### config.mk
export PLATFORM = asap7
export DESIGN_NAME = cdb_arbiter
export DESIGN_NICKNAME = d
export VERILOG_FILES = /design/src/rtl/sys_defs.sv /design/src/rtl/cdb_fifo.sv /design/src/rtl/cdb_arbiter.sv
export SDC_FILE = /design/constraint.sdc
export NUM_CORES = 1
export LEC_CHECK = 0
export BUFFER_PORTS_ARGS = -buffer_cell BUFx3_ASAP7_75t_R
export CORE_ASPECT_RATIO = 0.6
export CORE_MARGIN = 1
export CORE_UTILIZATION = 25
export CORNER = TC
export DETAILED_ROUTE_END_ITERATION = 7
export PLACE_DENSITY_LB_ADDON = 0.12
export SYNTH_ARGS = -nofsm -noshare
export SYNTH_HDL_FRONTEND = slang
export SYNTH_SLANG_ARGS = --single-unit
### constraint.sdc
# times in ps, capacitances in fF
create_clock -name clk -period 630 [get_ports clk]
set_input_delay 63 -clock clk [delete_from_list [all_inputs] [get_ports clk]]
set_output_delay 63 -clock clk [all_outputs]
set_load 1 [all_outputs]
### src/rtl/sys_defs.sv
// Shared machine widths and the common-data-bus payload type.
`ifndef SYS_DEFS_SV
`define SYS_DEFS_SV

`ifndef ISSUE_WIDTH
`define ISSUE_WIDTH 2
`endif
`ifndef PRF_WIDTH
`define PRF_WIDTH 6
`endif
`ifndef ROB_WIDTH
`define ROB_WIDTH 5
`endif
`define CDB_PACKET_WIDTH (`PRF_WIDTH + `ROB_WIDTH + 1)

package sys_defs;

   localparam int unsigned CDB_PACKET_W = `CDB_PACKET_WIDTH;

   typedef struct packed {
      logic [`PRF_WIDTH-1:0] dest_prn;
      logic [`ROB_WIDTH:0]   rob_entry;
   } CDB_PACKET;

endpackage

`endif

### src/rtl/cdb_fifo.sv
// Per-FU completion FIFO: wrap-bit pointers, flush, simultaneous push and pop.
module cdb_fifo #(
   parameter int unsigned DEPTH      = 2,
   parameter int unsigned DATA_WIDTH = 8
) (
   input  logic                  clk,
   input  logic                  rst,
   input  logic                  flush,
   input  logic                  push,
   input  logic                  pop,
   input  logic [DATA_WIDTH-1:0] din,
   output logic [DATA_WIDTH-1:0] dout_c,
   output logic                  full_c,
   output logic                  empty_c
);

   localparam int unsigned AW = $clog2(DEPTH);

   logic [AW:0]           wr_ptr_q, wr_ptr_d;
   logic [AW:0]           rd_ptr_q, rd_ptr_d;
   logic [DATA_WIDTH-1:0] mem_q [DEPTH];
   logic [DATA_WIDTH-1:0] mem_d [DEPTH];

   assign empty_c = (wr_ptr_q == rd_ptr_q);
   assign full_c  = (wr_ptr_q[AW] != rd_ptr_q[AW]) &&
                    (wr_ptr_q[AW-1:0] == rd_ptr_q[AW-1:0]);
   assign dout_c  = mem_q[rd_ptr_q[AW-1:0]];

   // A push into a full FIFO is ignored even when a pop frees a slot that edge.
   always_comb begin
      wr_ptr_d = wr_ptr_q;
      rd_ptr_d = rd_ptr_q;
      mem_d    = mem_q;
      if (flush) begin
         wr_ptr_d = '0;
         rd_ptr_d = '0;
      end else begin
         if (push && !full_c) begin
            mem_d[wr_ptr_q[AW-1:0]] = din;
            wr_ptr_d = wr_ptr_q + (AW+1)'(1);
         end
         if (pop && !empty_c) begin
            rd_ptr_d = rd_ptr_q + (AW+1)'(1);
         end
      end
   end

   always_ff @(posedge clk) begin
      if (rst) begin
         wr_ptr_q <= '0;
         rd_ptr_q <= '0;
         for (int i = 0; i < int'(DEPTH); i++) mem_q[i] <= '0;
      end else begin
         wr_ptr_q <= wr_ptr_d;
         rd_ptr_q <= rd_ptr_d;
         mem_q    <= mem_d;
      end
   end

endmodule

### src/rtl/cdb_arbiter.sv
// Common data bus arbiter: per-FU completion FIFOs, multi-slot grant, registered bus.
// CDB_RR_ARB_EN selects rotating priority; otherwise FU 0 has fixed highest priority.
module cdb_arbiter
   import sys_defs::*;
#(
   parameter int unsigned FU_NUM      = 4,
   parameter int unsigned FIFO_DEPTH  = 2,
   parameter int unsigned ISSUE_WIDTH = `ISSUE_WIDTH
) (
   input  logic                   clk,
   input  logic                   rst,
   input  logic                   pipe_flush,
   input  logic [FU_NUM-1:0]      fu_done_valid,
   output logic [FU_NUM-1:0]      fu_done_ready,
   input  CDB_PACKET              fu_done_pkt [0:FU_NUM-1],
   output logic [ISSUE_WIDTH-1:0] cdb_valid,
   output logic [`PRF_WIDTH-1:0]  cdb_prn [0:ISSUE_WIDTH-1],
   output logic [`ROB_WIDTH:0]    cdb_rob_entry [0:ISSUE_WIDTH-1],
   output logic [FU_NUM-1:0]      cdb_stall
);

   localparam int unsigned IDX_W = (FU_NUM > 1) ? $clog2(FU_NUM) : 1;

   logic [FU_NUM-1:0]      full_c, empty_c, push_c, pop_c, req_c, grant_c;
   CDB_PACKET              head_c [FU_NUM];
   logic [ISSUE_WIDTH-1:0] slot_vld_c;
   logic [IDX_W-1:0]       slot_fu_c [ISSUE_WIDTH];
   logic [IDX_W-1:0]       base_c;

   logic [ISSUE_WIDTH-1:0] cdb_valid_q, cdb_valid_d;
   logic [`PRF_WIDTH-1:0]  cdb_prn_q [ISSUE_WIDTH];
   logic [`PRF_WIDTH-1:0]  cdb_prn_d [ISSUE_WIDTH];
   logic [`ROB_WIDTH:0]    cdb_rob_q [ISSUE_WIDTH];
   logic [`ROB_WIDTH:0]    cdb_rob_d [ISSUE_WIDTH];

   assign req_c         = ~empty_c;
   assign fu_done_ready = ~full_c;
   assign push_c        = fu_done_valid & ~full_c & {FU_NUM{~pipe_flush}};
   assign pop_c         = grant_c & {FU_NUM{~pipe_flush}};
   assign cdb_stall     = req_c & ~grant_c;

   for (genvar g = 0; g < int'(FU_NUM); g++) begin : g_fifo
      cdb_fifo #(
         .DEPTH      (FIFO_DEPTH),
         .DATA_WIDTH (CDB_PACKET_W)
      ) u_fifo (
         .clk     (clk),
         .rst     (rst),
         .flush   (pipe_flush),
         .push    (push_c[g]),
         .pop     (pop_c[g]),
         .din     (fu_done_pkt[g]),
         .dout_c  (head_c[g]),
         .full_c  (full_c[g]),
         .empty_c (empty_c[g])
      );
   end

`ifdef CDB_RR_ARB_EN
   logic [IDX_W-1:0] rr_ptr_q, rr_ptr_d;
   logic [IDX_W-1:0] last_fu_c;

   assign base_c = rr_ptr_q;

   // Next search starts just past the lowest-priority FU granted this cycle.
   always_comb begin
      rr_ptr_d = rr_ptr_q;
      if (!pipe_flush && (|grant_c)) begin
         rr_ptr_d = IDX_W'((32'(last_fu_c) + 32'd1) % FU_NUM);
      end
   end

   always_ff @(posedge clk) begin
      if (rst) rr_ptr_q <= '0;
      else     rr_ptr_q <= rr_ptr_d;
   end
`else
   assign base_c = '0;
`endif

   // One pass per slot, each picking the first still-ungranted requester in priority order.
   always_comb begin
      logic [FU_NUM-1:0] rem;
      logic [31:0]       fu;
      grant_c    = '0;
      slot_vld_c = '0;
      rem        = req_c;
      fu         = '0;
`ifdef CDB_RR_ARB_EN
      last_fu_c  = '0;
`endif
      for (int k = 0; k < int'(ISSUE_WIDTH); k++) slot_fu_c[k] = '0;
      for (int k = 0; k < int'(ISSUE_WIDTH); k++) begin
         for (int p = 0; p < int'(FU_NUM); p++) begin
            fu = (32'(base_c) + 32'(p)) % FU_NUM;
            if (!slot_vld_c[k] && rem[IDX_W'(fu)]) begin
               slot_vld_c[k]         = 1'b1;
               slot_fu_c[k]          = IDX_W'(fu);
               rem[IDX_W'(fu)]       = 1'b0;
               grant_c[IDX_W'(fu)]   = 1'b1;
`ifdef CDB_RR_ARB_EN
               last_fu_c             = IDX_W'(fu);
`endif
            end
         end
      end
   end

   // Bus register is reloaded every cycle; idle slots carry zero tags.
   always_comb begin
      cdb_valid_d = slot_vld_c;
      for (int k = 0; k < int'(ISSUE_WIDTH); k++) begin
         cdb_prn_d[k] = '0;
         cdb_rob_d[k] = '0;
         if (slot_vld_c[k] && !pipe_flush) begin
            cdb_prn_d[k] = head_c[slot_fu_c[k]].dest_prn;
            cdb_rob_d[k] = head_c[slot_fu_c[k]].rob_entry;
         end
      end
      if (pipe_flush) cdb_valid_d = '0;
   end

   always_ff @(posedge clk) begin
      if (rst) begin
         cdb_valid_q <= '0;
         for (int k = 0; k < int'(ISSUE_WIDTH); k++) begin
            cdb_prn_q[k] <= '0;
            cdb_rob_q[k] <= '0;
         end
      end else begin
         cdb_valid_q <= cdb_valid_d;
         cdb_prn_q   <= cdb_prn_d;
         cdb_rob_q   <= cdb_rob_d;
      end
   end

   assign cdb_valid = cdb_valid_q;
   for (genvar k = 0; k < int'(ISSUE_WIDTH); k++) begin : g_out
      assign cdb_prn[k]       = cdb_prn_q[k];
      assign cdb_rob_entry[k] = cdb_rob_q[k];
   end

endmodule

==> results.ini, run 1 <==
[pwr]
p_leak_uw=0.110
ir_worst_vdd_mv=2.47
total_power_uw=723
powerDensity_nw_per_um2=6460

[routing]
dr_wl_m4_um=154
ant_nets=0
drc=0
vias=6845
drtIter0Drc=116
firstDrtPassIters=4
m2_length_um=1200
route.m3.wl_um=1030
avgRoutedWirePerCell_um=2.61
vias_per_cell=7.25
routed_wl_um=2460

[global_route]
grt_max_degree=97
grt-ovfl-total=0
grt_pass1_vias=6260
grt_pass1_wl_um=3600
grt_use_total_pct=6.27

[synthesis]
synth_cells=740
avgSynthCellArea_um2=0.131
yosys.area.top_type_share_pct=41.4
ys_seq_area_share_pct=41.4
yosys_warnings=1
yosysUniqueCellTypes=27
synth.area.top_cells=DFFHQNx1 (41%), OA211x2 (15%), NAND2x1 (10%)
yosys.area.top_type=DFFHQNx1
synth-seq-cells=138
synth_area_um2=97.1

[clock_network]
post_cts.repair.setup_buffers=0
root_buffer=BUFx8
cts_hold_buf=0
cts_tree=done
clkSlewWorstSetupHoldPaths_ps=13
clk_latency_ps=80
cts-resized-gates=0
cts_made_buffers=17
cts.htree.levels=4
clockBufferDepth=2
clock_sinks=138

[layout]
syn_to_final_growth_pct=15.1
drive_gt1_share_pct=46.0
final_common_cell=DFFHQNx1
final_cell_mix=DFFHQNx1 (138), OA211x2 (122), NAND2x1 (111)
nNetsFinal=845
fill_cells=1740
utilization_pct=29.1
design_area_um2=112
diodes=0

[placed_design]
io_buffers=86
postPlaceCellArea_um2=104
dpl.hpwl_um=1810
place_congestion=0.540

[floorplan]
rows=56
chipWidth_um=27.4
initial_core_util_pct=25.3
die_area_um2=474
die_height_um=17.3
fp.coreArea_um2=384
io_pins=89

[timing]
rsz0062_at_grt=false
report.final.slew_viol_count=0
worstMarginPinSlew_ps=221
hold_viol=0
tns_ps=0
clock_skew_ps=6.91
period_share_pct=67.2
fmax_mhz=2360
holdWs_ps=14.6
fin_crit_ps=423
slew_headroom_pct=30.9
final-setup-viol-count=0

[critical_path]
crit_type=reg2out
rr_worst_depth=6
end_kind=output port
cp.required_ps=567
r2r-end=g_fifo[3].u_fifo.mem_q[17]$_SDFFE_PP0P_
cp.arrival_ps=360
reg2reg_setup_slack_ps=208
start_kind=register
path_max_fanout=22
r2r-start=g_fifo[3].u_fifo.rd_ptr_q[0]$_SDFFE_PP0P_

[hold_path]
hold_depth=2
hold_path_end=g_fifo[0].u_fifo.mem_q[23]$_SDFFE_PP0P_
hp-start=fu_done_pkt[47]
hp-class=in2reg

[flow_run]
maxCapViolCount=0

[run_status]
outcome=finished, final reports clean

flip-flops by register name, summed over array words and instances, names as in the netlist:
signal / cells
g_fifo.u_fifo.wr_ptr_q: 8
cdb_valid: 2
g_fifo.u_fifo.mem_q: 96
g_fifo.u_fifo.rd_ptr_q: 8
cdb_rob_entry: 12
cdb_prn: 12
kinds of logic (layout without fill, tap and decap cells):
group           after synthesis  in the layout  synth area share [%]
compound gates              262            262                  29.6
fa+ha+maj                     1              1                 0.135
simple gates                191            191                  17.3
xor+xnor                     22             22                  3.68
flops                       138            138                  41.4
other cells                   1              2                0.0450
buf+inv                     125            187                  7.76
worst max-delay path, stage by stage, from the launching register on:
cell and delay [ps]:
DFFHQNx1 122, XNOR2x2 57, AND2x2 49, NOR2x1 27, BUFx3 24
worst max path at each step:
stage                                                   start                                   endpoint
finish              g_fifo[3].u_fifo.rd_ptr_q[0]$_SDFFE_PP0P_                               cdb_stall[3]
global route        g_fifo[3].u_fifo.rd_ptr_q[0]$_SDFFE_PP0P_                               cdb_stall[3]
CTS                 g_fifo[3].u_fifo.rd_ptr_q[0]$_SDFFE_PP0P_                               cdb_stall[3]
global placement    g_fifo[3].u_fifo.rd_ptr_q[0]$_SDFFE_PP0P_  g_fifo[3].u_fifo.wr_ptr_q[1]$_SDFFE_PP0P_
detailed placement  g_fifo[3].u_fifo.rd_ptr_q[0]$_SDFFE_PP0P_    g_fifo[3].u_fifo.mem_q[17]$_SDFFE_PP0P_
floorplan           g_fifo[0].u_fifo.rd_ptr_q[0]$_SDFFE_PP0P_                      cdb_prn[2]$_SDFF_PP0_
report_power, final:
part | total [µW] | leakage, µW | switching (µW) | internal [µW]
clock | 354 | 0.0112 | 118 | 236
sequential | 282 | 0.0306 | 7.46 | 274
combinational | 87.0 | 0.0682 | 43.0 | 43.9
cells in the mapped netlist:
cell,number
OAI21x1,6
BUFx3,5
BUFx4f,3
INVx1,66
XNOR2x1,3
OR3x1,3
AOI21x1,18
NOR2x1,4
DFFHQNx1,138
NAND3x1,1
BUFx2,49
NAND2x1,111
XNOR2x2,7
OA21x2,46
BUFx6f,2
AND2x2,53
AND3x1,11
TIELOx1,1
AND4x1,2
OA211x2,122
AO22x1,13
OR2x2,4
AND3x2,2
XOR2x2,12
AO32x1,12
AO21x1,45
MAJx2,1
stage by stage:
| stage | setup slack [ps] | cells |
|---|---|---|
| 4_1_cts | 203 | 944 |
| 5_1_grt | 192 | 944 |
| 2_1_floorplan | 329 | 741 |
| 3_5_place_dp | 210 | 912 |
| 3_3_place_gp | 222 | 912 |
| 6_report | 207 | 944 |
final cells by class:
class	instances	area (µm²)	share of cell area [%]
Tap cell	141	4.11	3.68
Timing Repair Buffer	89	7.79	6.96
Clock inverter	3	0.219	0.196
Multi-Input combinational cell	476	49.3	44.1
Tie cell	2	0.0875	0.0782
Sequential cell	138	40.2	36.0
Inverter	66	2.90	2.59
Clock buffer	29	7.16	6.40
layer usage:
layer,up-vias,GRT usage [%],share of wire (%)
M7,-,0,0
M1,2641,-,-
M2,3794,16.1,49
M4,76,2.30,6.3
M5,2,1.94,3.2
M6,0,0,0
M3,332,10.6,42
(Power assumes the default switching activity.)
==> inputs of run 2 (changes only) <==
==> constraint.sdc (replaced) <==
# times in ps, capacitances in fF
create_clock -name clk -period 380 [get_ports clk]
set_input_delay 38 -clock clk [delete_from_list [all_inputs] [get_ports clk]]
set_output_delay 38 -clock clk [all_outputs]
set_load 1 [all_outputs]
==> run 2 against run 1 <==
Net effect: design area rose by 4.5%; via count increased by 4.6%; count of clock-buffer cells in the layout is 4 lower; worst hold slack got worse by 8.3 ps; power up 66%; global-route usage is 0.24 points higher; register-to-register slack got worse by 160 ps; worst setup slack worse by 190 ps.
==> results.ini, run 2 (synthesis gave the netlist of run 1 again) <==
[run_status]
outcome=finished, final reports clean  ; unchanged

[layout]
largest_reg_flops=96  ; unchanged
top_register=g_fifo.u_fifo.mem_q  ; unchanged
utilization_pct=30.4  ; was 29.1%
drive_gt1_share_pct=50.2  ; was 46.0%
final_common_cell=DFFHQNx1  ; unchanged
syn_to_final_growth_pct=20.3  ; was 15.1%
design_area_um2=117  ; was 112 µm²
diodes=0  ; unchanged
final_cell_mix=DFFHQNx1 (138), OA211x2 (122), NAND2x1 (111)  ; unchanged
stdcell_count=1010  ; was 944
fill_cells=1747  ; was 1740
nNetsFinal=911  ; was 845

[critical_path]
cp.required_ps=342  ; was 567 ps
rr_worst_depth=6  ; unchanged
end_kind=output port  ; unchanged
path_max_fanout=15  ; was 22
start_kind=register  ; unchanged
cp_slowest_cell=DFFHQNx1  ; unchanged
cp_cell_sequence=XNOR2x1 -> AND4x1 -> BUFx3 -> AO21x2 -> NOR2x1 -> BUFx3  ; was XNOR2x2 -> AND2x2 -> NOR2x1 -> BUFx3
reg2reg_setup_slack_ps=48  ; was 208 ps
cp.arrival_ps=327  ; was 360 ps
crit_path_max_incr_delay_ps=64  ; was 122 ps
crit_type=reg2out  ; unchanged
cp_common_cell=BUFx3

[routing]
drc=0  ; unchanged
vias_per_cell=7.09  ; was 7.25
routed_wl_um=2500  ; was 2460 µm
ant_nets=0  ; unchanged
firstDrtPassIters=4  ; unchanged
drtIter0Drc=158  ; was 116
avgRoutedWirePerCell_um=2.48  ; was 2.61 µm
vias=7162  ; was 6845

[pwr]
seqPwrFrac_pct=38.8  ; was 39.0%
ir_worst_vdd_mv=3.81  ; was 2.47 mV
p_int_uw=908  ; was 554 µW
clock_power_share_pct=48.1  ; was 49.0%
powerDensity_nw_per_um2=10300  ; was 6460 nW/µm²
combPwrFrac_pct=13.1  ; was 12.0%
p_sw_uw=291  ; was 168 µW
p_leak_uw=0.116  ; was 0.110 µW
netSwitchingFraction_pct=24.3  ; was 23.3%

[timing]
clock_skew_ps=7.44  ; was 6.91 ps
rsz0062_at_grt=false  ; unchanged
final-setup-viol-count=0  ; unchanged
hold_viol=0  ; unchanged
fmax_mhz=2740
period_share_pct=96.1
tns_ps=0  ; unchanged
fin_crit_ps=365
slew_headroom_pct=52.3  ; was 30.9%
worstMarginPinSlew_ps=153  ; was 221 ps
report.final.slew_viol_count=0  ; unchanged

[floorplan]
initial_core_util_pct=25.3  ; unchanged
io_pins=89  ; unchanged
die_height_um=17.3  ; unchanged
die_area_um2=474  ; unchanged
fp.coreArea_um2=384  ; unchanged
chipWidth_um=27.4  ; unchanged
rows=56  ; unchanged

[hold_path]
hp-class=in2reg  ; unchanged
hold_depth=3  ; was 2

[global_route]
grt_max_degree=51  ; was 97
grt_use_total_pct=6.51  ; was 6.27%
grt_pass1_wl_um=3770  ; was 3600 µm
grt_pass1_vias=6690  ; was 6260
grt-ovfl-total=0  ; unchanged

[placed_design]
postPlaceCellArea_um2=106  ; was 104 µm²
placed_cells=928  ; was 912
place_congestion=0.553  ; was 0.540
dpl.hpwl_um=1880  ; was 1810 µm
io_buffers=86  ; unchanged

[clock_network]
clk_latency_ps=80  ; about the same
cts_tree=done  ; unchanged
clockBufferDepth=2  ; unchanged
cts_made_buffers=17  ; unchanged
cts.htree.levels=4  ; unchanged
clock_sinks=138  ; unchanged
root_buffer=BUFx8  ; unchanged
clkSlewWorstSetupHoldPaths_ps=13  ; about the same

[flow_run]
maxCapViolCount=0  ; unchanged

run 2: cell types whose count changed in the layout (fill, tap and decap cells not counted), sizes merged:
| cell | previous run | this run |
|---|---|---|
| INV | 69 | 73 |
| BUF | 118 | 180 |
run 2: power by group through the flow:
stage	Clock [µW]	Combinational, µW	Sequential, µW
after global placement	0	148	477
after CTS	584	158	466
after global routing	599	166	466
after floorplan	0	117	476
final	576	157	466
after detailed placement	0	148	477
run 2: area by class of cell:
class | count | area [µm²] | share of cell area [%]
multi-input cells | 476 | 49.3 | 42.2
inverters | 66 | 2.90 | 2.48
well taps | 141 | 4.11 | 3.52
flip-flops and latches | 138 | 40.2 | 34.4
clock buffers | 25 | 6.65 | 5.69
repair buffers | 155 | 12.9 | 11.0
tie cells | 2 | 0.0875 | 0.0749
clock inverters | 7 | 0.612 | 0.524
run 2: stage by stage:
step,setup slack (ps),power (µW),hold WS [ps]
finish,14.7,1200,6.30
CTS,0.874,1210,3.07
floorplan,78.9,593,57.4
detailed placement,55.3,626,73.7
global placement,54.5,625,73.4
global route,0.646,1230,2.72
run 2: layer usage:
layer | wire (µm) | up-vias | global-route usage (%)
M1 | - | 2773 | -
M2 | 1220 | 4006 | 17.0
M3 | 1080 | 305 | 11.5
M4 | 139 | 78 | 1.92
M5 | 63 | 0 | 1.64
M6 | 0 | 0 | 0
M7 | 0 | - | 0
run 2: final timing paths:
check | startpoint | end
max reg2reg | g_fifo[2].u_fifo.rd_ptr_q[0]$_SDFFE_PP0P_ | cdb_rob_entry[4]$_SDFF_PP0_
min reg2reg | g_fifo[2].u_fifo.mem_q[20]$_SDFFE_PP0P_ | g_fifo[2].u_fifo.mem_q[20]$_SDFFE_PP0P_
max | g_fifo[0].u_fifo.wr_ptr_q[0]$_SDFFE_PP0P_ | cdb_stall[3]
min | fu_done_pkt[30] | g_fifo[1].u_fifo.mem_q[6]$_SDFFE_PP0P_
run 2: critical path: cells and delay by family, from the launching register on:
family                 cells  cell delay (ps)
flip-flops                 1               64
buffers and inverters      2               58
AND/OR/NAND/NOR            2               58
XOR/XNOR                   1               35
AO/OA/AOI/OAI              1               31
run 2: what timing repair did:
item                                    CTS  global route
setup buffers                             1             0
hold endpoints to repair                 98             0
gates resized for setup                   0             1
hold buffers                             49             0
endpoints found under the setup margin    1             1
==> inputs of run 3 (changes only) <==
--- a/config.mk
+++ b/config.mk
@@ -5,7 +5,7 @@
 export SDC_FILE = /design/constraint.sdc
 export NUM_CORES = 1
 export LEC_CHECK = 0
-export BUFFER_PORTS_ARGS = -buffer_cell BUFx3_ASAP7_75t_R
+export BUFFER_PORTS_ARGS = -buffer_cell BUFx2_ASAP7_75t_R
 export CORE_ASPECT_RATIO = 0.6
 export CORE_MARGIN = 1
 export CORE_UTILIZATION = 25
==> run 3 against run 2 <==
Net effect: worst setup slack better by 2.6 ps; die area stayed put; clock skew is 0.45 ps lower; worst hold slack better by 2.7 ps; sequential cell count stayed put; power is 1.1% higher; sequential share of layout area is 0.29 points higher; combinational power is 3% lower; count of clock-buffer cells in the layout is 4 higher; fmax is 0.71% higher; largest cell class unchanged.
==> results.ini, run 3 (synthesis gave the netlist of run 1 again) <==
[critical_path]
path_max_fanout=15  ; unchanged
r2r-start=g_fifo[2].u_fifo.wr_ptr_q[0]$_SDFFE_PP0P_  ; was g_fifo[2].u_fifo.rd_ptr_q[0]$_SDFFE_PP0P_
rr_worst_depth=6  ; unchanged
reg2reg_setup_slack_ps=57  ; was 48 ps
path_buf_inv=2  ; unchanged
cp_cell_sequence=XNOR2x2 -> AND4x1 -> BUFx4f -> AO21x2 -> NOR2x1 -> BUFx2  ; was XNOR2x1 -> AND4x1 -> BUFx3 -> AO21x2 -> NOR2x1 -> BUFx3
end_kind=output port  ; unchanged
cp.required_ps=342  ; about the same
cp_top_family=flip-flops  ; unchanged
crit_type=reg2out  ; unchanged
r2r-end=cdb_prn[8]$_SDFF_PP0_  ; was cdb_rob_entry[4]$_SDFF_PP0_
crit_path_max_incr_delay_ps=62  ; was 64 ps
critPathLaunch=g_fifo[1].u_fifo.wr_ptr_q[1]$_SDFFE_PP0P_  ; was g_fifo[0].u_fifo.wr_ptr_q[0]$_SDFFE_PP0P_
start_kind=register  ; unchanged
cp_slowest_cell=DFFHQNx1  ; unchanged
cp.arrival_ps=325  ; was 327 ps

[timing]
final-setup-viol-count=0  ; unchanged
worstMarginPinSlew_ps=147  ; was 153 ps
fmax_mhz=2760  ; was 2740 MHz
clock_skew_ps=6.99  ; was 7.44 ps
hold_viol=0  ; unchanged
rsz0062_at_grt=false  ; unchanged
report.final.slew_viol_count=0  ; unchanged
period_share_pct=95.4  ; was 96.1%
fin_crit_ps=363  ; was 365 ps
tns_ps=0  ; unchanged
slew_headroom_pct=53.9  ; was 52.3%

[pwr]
powerDensity_nw_per_um2=10500  ; was 10300 nW/µm²
p_int_uw=927  ; was 908 µW
p_sw_uw=284  ; was 291 µW
seqPwrFrac_pct=38.4  ; was 38.8%
netSwitchingFraction_pct=23.5  ; was 24.3%
clock_power_share_pct=49.0  ; was 48.1%
combPwrFrac_pct=12.6  ; was 13.1%
ir_worst_vdd_mv=3.80  ; was 3.81 mV
p_leak_uw=0.113  ; was 0.116 µW

[global_route]
use_m4_pct=2.12  ; was 1.92%
grt_pass1_wl_um=3720  ; was 3770 µm
grt_max_degree=50  ; was 51
gr-usage-m3_pct=10.7  ; was 11.5%
top_usage_layer=M2  ; unchanged
grt-ovfl-total=0  ; unchanged
grt_pass1_vias=6450  ; was 6690
grt_use_total_pct=6.51  ; about the same
m2_usage_pct=17.8  ; was 17.0%

[routing]
vias=6948  ; was 7162
avgRoutedWirePerCell_um=2.50  ; was 2.48 µm
drtIter0Drc=134  ; was 158
ant_nets=0  ; unchanged
drc=0  ; unchanged
routed_wl_um=2520  ; was 2500 µm
firstDrtPassIters=4  ; unchanged
vias_per_cell=6.89  ; was 7.09

[clock_network]
clkSlewWorstSetupHoldPaths_ps=13  ; about the same
clockBufferDepth=2  ; unchanged
cts.htree.levels=4  ; unchanged
clock_sinks=138  ; unchanged
root_buffer=BUFx8  ; unchanged
clk_latency_ps=80  ; about the same
cts_made_buffers=17  ; unchanged
cts_tree=done  ; unchanged

[hold_path]
hp-start=fu_done_pkt[26]  ; was fu_done_pkt[30]
hold_depth=3  ; unchanged
hold_path_end=g_fifo[1].u_fifo.mem_q[14]$_SDFFE_PP0P_  ; was g_fifo[1].u_fifo.mem_q[6]$_SDFFE_PP0P_
hp-class=in2reg  ; unchanged

[placed_design]
placed_cells=927  ; was 928
dpl.hpwl_um=1850  ; was 1880 µm
place_congestion=0.542  ; was 0.553
io_buffers=86  ; unchanged

[layout]
drive_gt1_share_pct=50.2  ; about the same
nNetsFinal=910  ; was 911
stdcell_count=1008  ; was 1010
syn_to_final_growth_pct=19.3  ; was 20.3%
final_cell_mix=DFFHQNx1 (138), BUFx2 (138), OA211x2 (122)  ; was DFFHQNx1 (138), OA211x2 (122), NAND2x1 (111)
largest_reg_flops=96  ; unchanged
top_register=g_fifo.u_fifo.mem_q  ; unchanged
utilization_pct=30.2  ; was 30.4%
diodes=0  ; unchanged

[floorplan]
die_height_um=17.3  ; unchanged
initial_core_util_pct=25.3  ; unchanged
rows=56  ; unchanged
fp.coreArea_um2=384  ; unchanged
chipWidth_um=27.4  ; unchanged
die_area_um2=474  ; unchanged
io_pins=89  ; unchanged

[flow_run]
maxCapViolCount=0  ; unchanged

[run_status]
outcome=finished, final reports clean  ; unchanged

run 3: cell types whose count changed in the layout (fill, tap and decap cells not counted), moves of 2 or more:
| cell | previous run | this run |
|---|---|---|
| BUFx10 | 2 | 4 |
| BUFx2 | 51 | 138 |
| BUFx4f | 3 | 5 |
| BUFx3 | 105 | 14 |
| BUFx6f | 1 | 4 |
| INVx3 | 4 | 1 |
run 3: worst max-delay path by stage:
stage,to,slack [ps],cells past startpoint
global route,cdb_stall[3],1,6
finish,cdb_stall[3],17,6
global placement,cdb_prn[8]$_SDFF_PP0_,56,6
detailed placement,cdb_prn[8]$_SDFF_PP0_,58,6
floorplan,cdb_prn[2]$_SDFF_PP0_,79,9
CTS,cdb_stall[3],3,6
run 3: layer usage:
layer	vias up	wire length, µm
M1	2770	-
M2	3871	1330
M3	228	1020
M4	79	107
M5	0	62
M6	0	0
M7	-	0
run 3: power by group through the flow:
stage	Clock (µW)	Combinational, µW	Sequential (µW)
after global placement	0	146	477
after floorplan	0	117	476
after CTS	600	154	466
after detailed placement	0	145	477
final	593	153	466
after global routing	616	162	466
run 3: final cells by class:
cell class	count	area, µm²
Inverter	66	2.90
Tie cell	2	0.0875
Multi-Input combinational cell	476	49.3
Tap cell	141	4.11
Clock buffer	29	7.25
Clock inverter	2	0.175
Sequential cell	138	40.2
Timing Repair Buffer	154	11.8
Fill cell	1829	268
run 3: repair_timing:
| action | 4_1_cts | 5_1_grt |
|---|---|---|
| setup buffers | 0 | 1 |
| hold buffers | 49 | 0 |
| endpoints found under the setup margin | 1 | 1 |
| endpoints found under the hold margin | 98 | 0 |
| gates resized for setup | 2 | 1 |
run 3: through the flow:
step / setup slack [ps] / cell area (µm²) / hold WS (ps) / total power, µW
after global placement: 55.9 / 105 / 75.3 / 623
after floorplan: 78.9 / 97.2 / 57.4 / 593
after detailed placement: 58.0 / 105 / 75.2 / 622
after global routing: 1.18 / 116 / 5.86 / 1240
final: 17.3 / 116 / 9.00 / 1210
after CTS: 3.47 / 116 / 4.46 / 1220
run 3: tightest hold or removal path: stages:
cell and delay (ps):
BUFx2 15, BUFx2 18, OA211x2 30
